$ cat src/rtl/led_pixel_serializer.sv
`default_nettype none
// ============================================================================
// Module   : led_pixel_serializer
// Brief    : Buffers 16-bit grayscale pixel words in a small FIFO and emits
//            each one LSB first on DAI, qualified by DEN, for the LED driver.
//            Counts words per frame and flags frames of the wrong length.
// Revision : 1.0 - initial release
// ============================================================================
module led_pixel_serializer #(
  parameter int WORDS_PER_FRAME = 256,
  parameter int GAP             = 1,
  parameter int FIFO_DEPTH      = 4
) (
  input  logic                               clk,
  input  logic                               rst,
  input  logic                               in_valid,
  output logic                               in_ready,
  input  logic [15:0]                        in_data,
  input  logic                               in_last,
  output logic                               DAI,
  output logic                               DEN,
  output logic                               busy,
  output logic                               frame_done,
  output logic                               frame_err,
  output logic [$clog2(WORDS_PER_FRAME):0]   word_cnt
);

  localparam int PTR_W = (FIFO_DEPTH > 1) ? $clog2(FIFO_DEPTH) : 1;
  localparam int CNT_W = $clog2(FIFO_DEPTH + 1);
  localparam int WC_W  = $clog2(WORDS_PER_FRAME) + 1;
  localparam int GAP_W = (GAP > 1) ? $clog2(GAP) : 1;

  localparam logic [GAP_W-1:0] GAP_LAST  = GAP_W'((GAP > 0) ? GAP - 1 : 0);
  localparam logic [WC_W-1:0]  WC_FRAME  = WC_W'(WORDS_PER_FRAME);
  localparam logic [CNT_W-1:0] FIFO_FULL = CNT_W'(FIFO_DEPTH);
  localparam logic [PTR_W-1:0] PTR_LAST  = PTR_W'(FIFO_DEPTH - 1);
  localparam logic             NO_GAP    = (GAP == 0);

  localparam logic [1:0] ST_IDLE  = 2'd0;
  localparam logic [1:0] ST_SHIFT = 2'd1;
  localparam logic [1:0] ST_GAP   = 2'd2;

  // FIFO storage: {last flag, pixel word}
  logic [16:0]      mem_q [FIFO_DEPTH];
  logic [16:0]      mem_d [FIFO_DEPTH];
  logic [PTR_W-1:0] wr_ptr_q, wr_ptr_d, rd_ptr_q, rd_ptr_d;
  logic [CNT_W-1:0] fifo_cnt_q, fifo_cnt_d;

  logic [1:0]       state_q, state_d;
  logic [15:0]      shreg_q, shreg_d;
  logic             last_q, last_d;
  logic [3:0]       bit_cnt_q, bit_cnt_d;
  logic [GAP_W-1:0] gap_cnt_q, gap_cnt_d;
  logic             den_q, den_d, dai_q, dai_d;

  // Word-end pipeline stage so frame flags line up with the cycle after the last DEN bit
  logic             end_q, end_d, end_last_q, end_last_d;
  logic             frame_done_q, frame_done_d, frame_err_q, frame_err_d;
  logic [WC_W-1:0]  word_cnt_q, word_cnt_d;
  logic [WC_W-1:0]  wc_inc;

  logic             push, pop, word_end, fifo_nonempty, bit_last, gap_last;
  logic [16:0]      rd_word;

  function automatic logic [PTR_W-1:0] ptr_inc(input logic [PTR_W-1:0] p);
    return (p == PTR_LAST) ? '0 : p + 1'b1;
  endfunction

  assign in_ready      = (fifo_cnt_q != FIFO_FULL);
  assign push          = in_valid && in_ready;
  assign fifo_nonempty = (fifo_cnt_q != '0);
  assign rd_word       = mem_q[rd_ptr_q];
  assign bit_last      = (bit_cnt_q == 4'd15);
  assign gap_last      = (gap_cnt_q == GAP_LAST);

  // FSM state register
  always_ff @(posedge clk or posedge rst) begin
    if (rst) state_q <= ST_IDLE;
    else     state_q <= state_d;
  end

  // FSM next-state: pop whenever a word slot opens and data is waiting
  always_comb begin
    state_d = state_q;
    unique case (state_q)
      ST_IDLE:  if (fifo_nonempty) state_d = ST_SHIFT;
      ST_SHIFT: if (bit_last) begin
                  if (NO_GAP) state_d = fifo_nonempty ? ST_SHIFT : ST_IDLE;
                  else        state_d = ST_GAP;
                end
      ST_GAP:   if (gap_last) state_d = fifo_nonempty ? ST_SHIFT : ST_IDLE;
      default:  state_d = ST_IDLE;
    endcase
  end

  // FSM outputs: pop strobe, word-complete strobe and next DEN/DAI values
  always_comb begin
    pop      = 1'b0;
    word_end = 1'b0;
    den_d    = 1'b0;
    dai_d    = 1'b0;
    unique case (state_q)
      ST_IDLE:  pop = fifo_nonempty;
      ST_SHIFT: begin
                  den_d    = 1'b1;
                  dai_d    = shreg_q[0];
                  word_end = bit_last;
                  pop      = bit_last && NO_GAP && fifo_nonempty;
                end
      ST_GAP:   pop = gap_last && fifo_nonempty;
      default:  ;
    endcase
  end

  // FIFO pointers, occupancy and write port
  always_comb begin
    mem_d    = mem_q;
    wr_ptr_d = wr_ptr_q;
    rd_ptr_d = rd_ptr_q;
    if (push) begin
      mem_d[wr_ptr_q] = {in_last, in_data};
      wr_ptr_d        = ptr_inc(wr_ptr_q);
    end
    if (pop) rd_ptr_d = ptr_inc(rd_ptr_q);
    unique case ({push, pop})
      2'b10:   fifo_cnt_d = fifo_cnt_q + 1'b1;
      2'b01:   fifo_cnt_d = fifo_cnt_q - 1'b1;
      default: fifo_cnt_d = fifo_cnt_q;
    endcase
  end

  // Shift register, bit counter and inter-word gap counter
  always_comb begin
    shreg_d   = shreg_q;
    last_d    = last_q;
    bit_cnt_d = bit_cnt_q;
    gap_cnt_d = '0;
    if (pop) begin
      shreg_d   = rd_word[15:0];
      last_d    = rd_word[16];
      bit_cnt_d = 4'd0;
    end else if (state_q == ST_SHIFT) begin
      shreg_d   = {1'b0, shreg_q[15:1]};
      bit_cnt_d = bit_cnt_q + 4'd1;
    end
    if (state_q == ST_GAP) gap_cnt_d = gap_cnt_q + 1'b1;
  end

  // Frame accounting, applied one cycle after the word's last bit leaves DAI
  always_comb begin
    end_d        = word_end;
    end_last_d   = word_end ? last_q : end_last_q;
    wc_inc       = word_cnt_q + 1'b1;
    frame_done_d = 1'b0;
    frame_err_d  = 1'b0;
    word_cnt_d   = word_cnt_q;
    if (end_q) begin
      if (wc_inc == WC_FRAME) begin
        frame_done_d = 1'b1;
        word_cnt_d   = '0;
      end else if (end_last_q) begin
        frame_done_d = 1'b1;
        frame_err_d  = 1'b1;
        word_cnt_d   = '0;
      end else begin
        word_cnt_d   = wc_inc;
      end
    end
  end

  // Datapath registers; async reset drops any partial word and flushes the FIFO
  always_ff @(posedge clk or posedge rst) begin
    if (rst) begin
      for (int i = 0; i < FIFO_DEPTH; i++) mem_q[i] <= '0;
      wr_ptr_q     <= '0;
      rd_ptr_q     <= '0;
      fifo_cnt_q   <= '0;
      shreg_q      <= '0;
      last_q       <= 1'b0;
      bit_cnt_q    <= '0;
      gap_cnt_q    <= '0;
      den_q        <= 1'b0;
      dai_q        <= 1'b0;
      end_q        <= 1'b0;
      end_last_q   <= 1'b0;
      frame_done_q <= 1'b0;
      frame_err_q  <= 1'b0;
      word_cnt_q   <= '0;
    end else begin
      mem_q        <= mem_d;
      wr_ptr_q     <= wr_ptr_d;
      rd_ptr_q     <= rd_ptr_d;
      fifo_cnt_q   <= fifo_cnt_d;
      shreg_q      <= shreg_d;
      last_q       <= last_d;
      bit_cnt_q    <= bit_cnt_d;
      gap_cnt_q    <= gap_cnt_d;
      den_q        <= den_d;
      dai_q        <= dai_d;
      end_q        <= end_d;
      end_last_q   <= end_last_d;
      frame_done_q <= frame_done_d;
      frame_err_q  <= frame_err_d;
      word_cnt_q   <= word_cnt_d;
    end
  end

  assign DEN        = den_q;
  assign DAI        = dai_q;
  assign busy       = fifo_nonempty || (state_q == ST_SHIFT) || den_q;
  assign frame_done = frame_done_q;
  assign frame_err  = frame_err_q;
  assign word_cnt   = word_cnt_q;

endmodule
`default_nettype wire

$ cat config.mk
export PLATFORM = ihp-sg13g2
export DESIGN_NAME = led_pixel_serializer
export DESIGN_NICKNAME = d
export VERILOG_FILES = /design/src/rtl/led_pixel_serializer.sv
export SDC_FILE = /design/constraint.sdc
export NUM_CORES = 1
export LEC_CHECK = 0
export ABC_AREA = 1
export BUFFER_PORTS_ARGS = -buffer_cell sg13g2_buf_4
export CORE_MARGIN = 24
export CORE_UTILIZATION = 65
export CTS_BUF_LIST = sg13g2_buf_4
export CTS_CLUSTER_DIAMETER = 40
export CTS_CLUSTER_SIZE = 6
export DETAILED_ROUTE_END_ITERATION = 10
export PLACE_DENSITY_LB_ADDON = 0.08
export SLEW_MARGIN = 20
export SYNTH_ARGS = -nofsm -noshare
export SYNTH_HDL_FRONTEND = slang
export SYNTH_SLANG_ARGS = --single-unit
$ cat constraint.sdc
create_clock -name clk -period 7 [get_ports clk]
set_clock_uncertainty 0.05 [all_clocks]
set_input_delay 0.7 -clock clk [delete_from_list [all_inputs] [get_ports clk]]
set_output_delay 0.7 -clock clk [all_outputs]
set_load 0.02 [all_outputs]
# [Word-level counts from Yosys, hierarchy flattened]
# Cells that the tools add are included.
[word_totals] regBits=114 out_inout_bits=15 elab_cells=84 in_bits=20
[classes] add_sub_neg=7 n_lt_le_gt_ge=3 reduce_logical=10 muxes=30 bitwise_logic=3 n_eq_ne=12
[op_table] operator="bitwise mux 68 bit" n=1
[op_table] operator="two-way mux 17 bit" n=3
[op_table] operator="binary-select mux 17 bit (select 2 bit)" n=1
[op_table] operator="demux 17 bit (select 2 bit)" n=1
[op_table] operator="two-way mux 16 bit" n=2
[op_table] operator="two-way mux 9 bit" n=2
[op_table] operator="two-way mux 1 bit" n=10
[op_table] operator="two-way mux 2 bit" n=5
[op_table] operator="adder 9 x 1 -> 9 bit, second input constant" n=1
[op_table] operator="== test 9 bit, second input constant" n=1
[op_table] operator="== test 2 bit, second input constant" n=4
[op_table] operator="two-way mux 4 bit" n=2
[op_table] operator=">= comparator 3 bit, second input constant" n=2
[op_table] operator="inequality test 2 bit, second input constant" n=3
[op_table] operator="inverter 2 -> 3 bit" n=2
[op_table] operator="one-hot mux 2 bit (3 select lines)" n=1
[op_table] operator="one-hot mux 3 bit (2 select lines)" n=1
[op_table] operator="adder 2 x 1 -> 2 bit, second input constant" n=2
[op_table] operator="adder 4 x 1 -> 4 bit, second input constant" n=1
[op_table] operator="== test 2 x 1 -> 1 bit, second input constant" n=2
[op_table] operator="== test 4 bit, second input constant" n=1
[op_table] operator="nonzero test 2 bit" n=2
[op_table] operator="adder 3 x 1 -> 3 bit, second input constant" n=1
[op_table] operator="logical AND 1 bit" n=3
[op_table] operator="10 further kinds" n=11

# [Logic depth before layout (Yosys ltp)]
# Gate-level depths: netlist of run 1.
[logic_depth] ltp_word=6 mapped_depth=9 depth_no_buf=8

# [Worst setup path after synthesis of run 1]
# OpenSTA, ideal clock, no wires.
[synth_timing] kind="register -> output" from="register state_q[0]" to="output port busy" path_buffers=2 path_stages_with_launch=6 arrival_ps=668 slack_ps=5582 path_cell_list="dfrbpq_1 inv_1 nor2_2 buf_2 buf_2 or3_1"
[synth_via] elab_chain_cells=3
[synth_lines] element="from (decl)" line="49" source="logic [1:0] state_q, state_d;"
[synth_lines] element="from (signal assigned)" line="79" source="else state_q <= state_d;"
[synth_lines] element="== test 2 x 1 -> 1 bit" line="210" source="assign busy = fifo_nonempty || (state_q == ST_SHIFT) || den_q;"
[synth_lines] element="logical OR 1 bit (2 in series)" line="210"
[synth_lines] element="to (decl)" line="22" source="output logic busy,"
# Every way passes these cells.

# [Worst setup path after layout of run 1]
[layout_timing] from="input port in_valid" to="register mem_q[26] (netlist bit)"
[layout_via] elab_chain_cells=1
[layout_lines] element="from (decl)" line="16" source="input logic in_valid,"
[layout_lines] element="logical AND 1 bit" line="70" source="assign push = in_valid && in_ready;"
[layout_lines] element="to (signal assigned)" line="190" source="mem_q <= mem_d;"
[layout_lines] element="to (decl)" line="44" source="logic [16:0] mem_q [FIFO_DEPTH];"
# Every way passes these cells.
# A chain may end at the register's enable or synchronous reset.

==> results of run 1 <==
## worst max path at each step
stage	from	end	slack [ns]	cells past startpoint
4_1_cts	fifo_cnt_q[0]	busy	5.25	4
3_3_place_gp	in_valid	mem_q[7]	4.94	9
2_1_floorplan	rst	DAI	4.09	1
3_5_place_dp	in_valid	mem_q[7]	4.90	9
5_1_grt	fifo_cnt_q[0]	mem_q[6]	5.12	10
6_report	in_valid	mem_q[26]	5.26	9
## power groups by stage
stage	clock (uW)	combinational, uW	sequential [uW]
6_report	449	535	1360
3_5_place_dp	0	531	1370
5_1_grt	486	615	1380
3_3_place_gp	0	507	1360
2_1_floorplan	0	456	1350
4_1_cts	449	535	1360
## worst max-delay path: stages
cell     delay, ns
buf_4         0.07
nand2_2       0.09
inv_4         0.05
nand3_1       0.24
buf_1         0.19
buf_1         0.14
buf_1         0.16
buf_1         0.17
o21ai_1       0.11
## cell families after synthesis
logic type / count (synthesis)
simple gates: 191
xor+xnor: 5
buf+inv: 106
flops: 114
compound gates: 155
## registers in the layout, summed over array words and instances (netlist names)
name        flops
bit_cnt_q       4
state_q         2
mem_q          68
last_q          1
DEN             1
DAI             1
frame_done      1
end_last_q      1
frame_err       1
rd_ptr_q        2
wr_ptr_q        2
gap_cnt_q       1
fifo_cnt_q      3
end_q           1
shreg_q        16
word_cnt        9
## per-layer routing
metal	GRT usage	wire length [um]	up-vias
Metal2	0.208	8530	1932
Metal1	-	-	2179
Metal4	0.000782	530	2
Metal5	0	15	-
Metal3	0.119	7020	96
## cell usage after synthesis (all sizes together)
master  count  area, um^2
or3         1        12.7
xnor2       4        58.1
o21ai     110         998
nand2     121         904
dfrbpq    114        5580
inv        73         414
nor2       14         112
buf        33         613
nor3       11         107
and3        1        12.7
a21o        1        12.7
and2        1        9.07
xor2        1        14.5
nand2b      1        9.07
a22oi       1        10.8
nor2b       3        30.8
nand3      38         345
a21oi      43         390
## layout make-up
type / instances / area (um^2) / area share
timing repair buffer: 90 / 900 / 0.0840
inverter: 73 / 414 / 0.0386
sequential: 114 / 5580 / 0.521
clock inverter: 14 / 76.2 / 0.00711
multi-input combinational: 351 / 3030 / 0.283
clock buffer: 49 / 711 / 0.0664
## through the flow
step | setup slack, ns | total power, uW | instance area, um^2
after floorplan | 4.09 | 1800 | 9640
after global placement | 4.94 | 1870 | 9920
after detailed placement | 4.90 | 1900 | 9920
after CTS | 5.25 | 2350 | 10700
after global routing | 5.12 | 2480 | 10700
final | 5.26 | 2350 | 10700
==> impl_results.md, run 1 <==
* Final min period at 1.74 ns
* Post-Synthesis Cell Area at 9640 um^2
* Num CTS Buffers at 49
* Vias at 4209
* Hold path cells at 1
* R2R Setup Slk at 5.31 ns
* Part of the cycle the worst path needs at 0.248
* Die Y at 170 um
* Sequential element share of the synthesized area at 0.579
* Setup Viol. Count Final at 0
* Worst r2r path cells at 11
* Critical Path AT at 1.92 ns
* Hold endpoint: gap_cnt_q
* Clock slew at reported path FFs at 0.03 ns
* Max VDD drop at 0.00284 V
* Leakage at 0.292 uW
* Synth Instances at 571
* PwrDens at 219 nW/um^2
* Core area at 14200 um^2
* DRC violations left at 0
* Sw Ratio at 0.268
* Die area at 28800 um^2
* Cts repair resizes at 0
* DRT iter0 DRCs at 255
* H-tree depth at 5
* Die Span X at 170 um
* WS Path Type: input pin to register
* Vias in the first global route at 4269
* Share of layout cells above drive strength 1 at 0.145
* Main combinational cell family by area after synthesis: simple AND/OR/NAND/NOR gates
* Clock root cell: buf_4
* Starting Density at 0.677
* Layout Cells excl Fill at 691
* Largest net degree at the start of global routing at 17
* Hold Crit Start: gap_cnt_q
* Worst setup SP type: input pin
* Launch point of the worst reg-to-reg path: fifo_cnt_q[0]
* Core Rows at 31
* IO Pins at 35
* GRT Overall Usage at 0.0794
* Psw at 628 uW
* Slew HR at 0.811
* Simple-gate portion of the synthesized area at 0.160
* Reg power frac at 0.581
* Final wirelength at 16100 um
* Antenna-violating nets left at 0
* Clk Latency, worst-skew pair at 0.38 ns
* Worst Tran Pin Value at 0.475 ns
* Initial antenna violation count at 0
* Dpl cells at 628
* Post-CTS Setup Bufs at 0
* CTS hold repair buffers at 0
* Tapcell count at 0
* DP Wirelength at 11700 um
* Drt first pass iters at 5
* RSZ-0062 raised after global routing: false
* Max-cap violations at 0
* Layout Nets at 699
* First-pass GRT wire length at 26700 um
* Syn nets at 591
* Power share of the clock group at 0.191
* Worst Path Required at 7.19 ns
* Crit end category: register
* Final Hold Vio Count at 0
* Library cells used by synthesis at 28
* Wire length per cell at 23.3 um
* Diodes inserted at 0
* Area added between synthesis and finish at 11.1%
* Max Buffers Root-to-Sink at 3
* Outcome: finished, violations left
* Gpl congestion at 0.490
* Synth Warn # at 1
* Hold crit path type: register to register
* Post-layout util at 0.753
* I/O Buffers at 34
* Via/cell ratio at 6.09
* Max Fanout on Critical Path at 8
* Post-synthesis xor/xnor area fraction at 0.00753
* Gr ovfl total at 0
* Setup tns final at 0 ns
* Final Max Slew Viols at 0
* Most frequent cells in the layout: dfrbpq_1, nand2_1, o21ai_1, buf_4, inv_1
* TritonCTS clock tree: built
* Fillers at 604
* Mux contribution to synthesized area at 0
* Gate power share at 0.228
* R2r endpoint: mem_q[8]
* Synthesized flop and latch total at 114
* Int Power at 1720 uW
* Post-synthesis compound-gate area fraction at 0.146
* Violated checks: max-fanout violations
* Mapped Avg Cell Area at 16.9 um^2
* Hold_ws at 0.206 ns
* Max-fanout violation count at 1
* Clock sinks at 114
* Fmax at 0.575 GHz
Power figures use the tool's default switching activity.
==> inputs of run 2 (changes only) <==
Settings changed: ABC_AREA 1 to 0, CORE_UTILIZATION 65 to 55.
Clock period 7 ns to 1.5 ns, I/O delays scaled along.
==> impl_results.md, run 2 <==
* Outcome: finished, violations left
* Violated checks: max-fanout violations
* Drt first pass iters at 4
* Most frequent cells in the layout: dfrbpq_1, buf_4, mux2_1, nand2_1, buf_1
* RSZ-0062 raised after global routing: false
* Die area at 32500 um^2
* Via/cell ratio at 6.25
* DRT iter0 DRCs at 98
* Max-cap violations at 0
* Top-count cell post-synth: dfrbpq_1
* R2R Setup Slk at 0.15 ns
* TritonCTS clock tree: built
* CP peak stage delay at 0.35 ns
* Synthesized flop and latch total at 114
* WP buf/inv at 2
* GRT Overall Usage at 0.0613
* Synth Warn # at 1
* Mapped Avg Cell Area at 24.6 um^2
* Fmax at 0.739 GHz
* Fillers at 766
* Max Buffers Root-to-Sink at 3
* DP Wirelength at 10100 um
* Wire length per cell at 27.6 um
* Worst Tran Pin Value at 0.381 ns
* Area added between synthesis and finish at 15.0%
* Ranking of synthesized cells by area: dfrbpq_1, mux2_1, mux4_1, nand2_1, buf_16
* Final min period at 1.35 ns
* DRC violations left at 0
* Library cells used by synthesis at 34
* Num CTS Buffers at 49
* Top FF cell, synth: dfrbpq_1
* Post-synth top cells: dfrbpq_1, mux2_1, nand2_1
* Die Y at 180 um
* Synth Instances at 391
* Crit end category: register
* Final Hold Vio Count at 0
* Worst r2r path cells at 5
* Power share of the clock group at 0.181
* Sequential element share of the synthesized area at 0.580
* Core Rows at 34
* I/O Buffers at 34
* Post-CTS Setup Bufs at 0
* Post-Synthesis Cell Area at 9630 um^2
* Setup Viol. Count Final at 0
* Worst setup SP type: register
* Gr ovfl total at 0
* Sw Ratio at 0.220
* Share of layout cells above drive strength 1 at 0.209
* Max-fanout violation count at 1
* Slowest CP cell: and4_1
* Antenna-violating nets left at 0
* Most common cell after layout, fill and taps aside: dfrbpq_1
* Clock sinks at 114
* Top Family by Delay on Critical Path: simple AND/OR/NAND/NOR gates
* Cell type with the largest total area after synthesis: dfrbpq_1
* Starting Density at 0.567
* Area fraction of the dominant cell type after synthesis at 0.580
* Largest net degree at the start of global routing at 17
* Vias in the first global route at 3610
* CP startpoint: fifo_cnt_q[2]
* H-tree depth at 5
* Clock slew at reported path FFs at 0.04 ns
* Setup tns final at 0 ns
* First-pass GRT wire length at 23500 um
* Largest register FFs at 68
* Gate power share at 0.251
* Core area at 17000 um^2
* Gpl congestion at 0.468
* Worst Path Required at 1.70 ns
* Tapcell count at 0
* Max VDD drop at 0.0106 V
* R2r endpoint: mem_q[36]
* Hold crit path type: input pin to async pin
* Vias at 3285
* Final Max Slew Viols at 0
* Part of the cycle the worst path needs at 0.902
* WS Path Type: register to register
* Worst setup margin at 0.147 ns
* Slew HR at 0.848
* PwrDens at 1030 nW/um^2
* Hold_ws at 0.111 ns
* Psw at 2520 uW
* Largest Register: mem_q
* Clk Latency, worst-skew pair at 0.37 ns
* Syn nets at 411
* Die Span X at 180 um
* Launch point of the worst reg-to-reg path: fifo_cnt_q[2]
* Diodes inserted at 0
* Initial antenna violation count at 0
* Layout Nets at 534
* Reg power frac at 0.568
* Clock root cell: buf_4
* Int Power at 8930 uW
* Final wirelength at 14500 um
* Critical Path AT at 1.55 ns
* IO Pins at 35
* CP Cell Sequence: inv_8, or3_1, and4_1, buf_4, mux2_1
* Leakage at 0.454 uW
* Place WS at 0.152 ns
* Max Fanout on Critical Path at 8
run 2: power by group through the flow:
stage	Sequential (uW)	Clock (uW)	Combinational [uW]
final	6500	2070	2880
after floorplan	6330	0	2630
after global routing	6610	2260	3140
after detailed placement	6550	0	2870
after CTS	6510	2090	2910
after global placement	6530	0	2800
run 2: cell families after synthesis:
family	count (synthesis)	share of synthesized area
AO/OA/AOI/OAI	41	0.0431
XOR/XNOR	13	0.0196
buffers and inverters	39	0.0679
flip-flops	114	0.580
multiplexers	89	0.205
AND/OR/NAND/NOR	95	0.0846
run 2: worst max path at each step:
| stage | endpoint | slack [ns] | depth (start not counted) |
|---|---|---|---|
| detailed placement | mem_q[34] | 0.15 | 5 |
| floorplan | DAI | 0.09 | 1 |
| global route | busy | 0.05 | 4 |
| global placement | mem_q[41] | 0.18 | 5 |
| finish | mem_q[36] | 0.15 | 5 |
| CTS | busy | 0.13 | 4 |
run 2: cell type report:
class / instances / area [um^2] / share of cell area
sequential: 114 / 5580 / 0.505
multi-input combinational: 238 / 3390 / 0.306
timing repair buffer: 102 / 1250 / 0.113
clock buffer: 49 / 711 / 0.0643
clock inverter: 14 / 76.2 / 0.00688
inverter: 9 / 63.5 / 0.00574
run 2: repair_timing:
action | 4_1_cts | 5_1_grt
hold buffers | 18 | 0
resized for setup | 0 | 0
hold endpoints to repair | 70 | 0
run 2: layer usage:
layer	wire [um]	vias up	share of wire	global-route usage
Metal2	7950	1512	0.55	0.152
Metal3	6500	18	0.45	0.0987
Metal1	-	1755	-	-
Metal5	0	-	0	0
Metal4	51	0	0.0035	0
run 2: worst register-to-register path: stages, from the launching register on:
cell and delay [ns]:
dfrbpq_1 0.27, inv_8 0.04, or3_1 0.14, and4_1 0.35
buf_4 0.22, mux2_1 0.17
run 2: through the flow:
step	utilization	instance area [um^2]	std cells	total power [uW]
6_report	0.653	11100	526	11500
5_1_grt	0.653	11100	526	12000
3_5_place_dp	0.589	9990	445	9410
3_3_place_gp	0.589	9990	445	9340
2_1_floorplan	-	9630	391	8960
4_1_cts	0.653	11100	526	11500
==> inputs of run 3 (changes only) <==
Settings changed: CTS_BUF_LIST sg13g2_buf_4 to sg13g2_buf_2 sg13g2_buf_4 sg13g2_buf_8.
==> impl_results.md, run 3 (synthesis results as in run 2) <==
* Core Rows at 34
* RSZ-0062 raised after global routing: false
* Most common cell after layout, fill and taps aside: dfrbpq_1
* Setup tns final at 0 ns
* Tapcell count at 0
* Layout Nets at 534
* DRC violations left at 0
* Largest register FFs at 68
* R2R Setup Slk at 0.15 ns
* Clock sinks at 114
* Final min period at 1.39 ns
* Gpl congestion at 0.468
* Violated checks: max-fanout violations
* Worst setup margin at 0.105 ns
* Worst r2r path cells at 5
* Vias in the first global route at 3610
* Clk Latency, worst-skew pair at 0.42 ns
* Diodes inserted at 0
* Max VDD drop at 0.0115 V
* Via/cell ratio at 6.24
* Die Span X at 180 um
* Vias at 3284
* Clock root cell: buf_4
* Max-cap violations at 0
* WS Path Type: register to output port
* Part of the cycle the worst path needs at 0.930
* Cts repair resizes at 0
* IO Pins at 35
* Place WS at 0.152 ns
* I/O Buffers at 34
* Fillers at 756
* Metal3 wire length at 6480 um
* Leakage at 0.451 uW
* Hold_ws at 0.0614 ns
* Largest Register: mem_q
* GRT Overall Usage at 0.0610
* Crit end category: output port
* Hold crit path type: input pin to async pin
* Drt first pass iters at 4
* Max Fanout on Critical Path at 8
* Share of layout cells above drive strength 1 at 0.209
* Dpl cells at 445
* Wire length per cell at 27.6 um
* Max-fanout violation count at 1
* Metal2 Wirelength at 7950 um
* Outcome: finished, violations left
* Layout Cells excl Fill at 526
* Slew HR at 0.851
* Final Max Slew Viols at 0
* Worst setup SP type: register
* Initial antenna violation count at 0
* Launch point of the worst reg-to-reg path: fifo_cnt_q[2]
* Max Buffers Root-to-Sink at 3
* Area added between synthesis and finish at 16.5%
* PwrDens at 1060 nW/um^2
* Critical Path AT at 1.19 ns
* DRT iter0 DRCs at 122
* Gr ovfl total at 0
* H-tree depth at 5
* Final Hold Vio Count at 0
* TritonCTS clock tree: built
* Starting Density at 0.567
* Largest net degree at the start of global routing at 17
* Worst Tran Pin Value at 0.373 ns
* Antenna-violating nets left at 0
* Die Y at 180 um
* Worst Path Required at 1.30 ns
* Die area at 32500 um^2
* Num CTS Buffers at 49
* Metal4 WL at 85 um
* First-pass GRT wire length at 23400 um
* R2r endpoint: mem_q[37]
* Final wirelength at 14500 um
* Most frequent cells in the layout: dfrbpq_1, buf_4, mux2_1, nand2_1, buf_1
* DP Wirelength at 10100 um
* Clock slew at reported path FFs at 0.04 ns
* Core area at 17000 um^2
* Setup Viol. Count Final at 0
* Fmax at 0.717 GHz
run 3: cell type report:
type / count / area (um^2) / area share
inverter: 9 / 63.5 / 0.00566
clock buffer: 49 / 856 / 0.0764
multi-input combinational: 238 / 3390 / 0.302
timing repair buffer: 102 / 1250 / 0.111
clock inverter: 14 / 76.2 / 0.00680
sequential: 114 / 5580 / 0.498
run 3: worst max-delay path: stages, from the launching register on:
cell and delay [ns]:
dfrbpq_1 0.18, buf_1 0.14, nor3_1 0.22, nand3b_1 0.13, buf_4 0.11
run 3: metrics by stage:
step | total power, uW | instance area (um^2) | util
final | 11900 | 11200 | 0.661
after floorplan | 8960 | 9630 | -
after CTS | 12000 | 11200 | 0.661
after global routing | 12500 | 11200 | 0.661
after detailed placement | 9410 | 9990 | 0.589
after global placement | 9340 | 9990 | 0.589
run 3: how the worst max path moves through the flow:
| stage | startpoint | slack (ns) | end | cells past startpoint |
|---|---|---|---|---|
| floorplan | rst | 0.09 | DAI | 1 |
| global placement | fifo_cnt_q[2] | 0.18 | mem_q[41] | 5 |
| detailed placement | fifo_cnt_q[2] | 0.15 | mem_q[34] | 5 |
| CTS | fifo_cnt_q[1] | 0.08 | busy | 4 |
| global route | fifo_cnt_q[1] | 0.009 | busy | 4 |
| finish | fifo_cnt_q[1] | 0.11 | busy | 4 |
run 3: metal layers:
| metal | part of all wire | track usage | vias to the layer above |
|---|---|---|---|
| Metal1 | - | - | 1753 |
| Metal2 | 0.55 | 0.150 | 1508 |
| Metal3 | 0.45 | 0.0996 | 23 |
| Metal4 | 0.0059 | 0 | 0 |
| Metal5 | 0 | 0 | - |
run 3: power breakdown:
group | total (uW) | internal (uW) | switching (uW)
clock network | 2540 | 1610 | 937
logic | 2880 | 1770 | 1110
registers | 6500 | 5950 | 555
run 3: repair_timing:
action	4_1_cts	5_1_grt
setup buffers	0	0
hold endpoints to repair	70	0
hold buffers	18	0
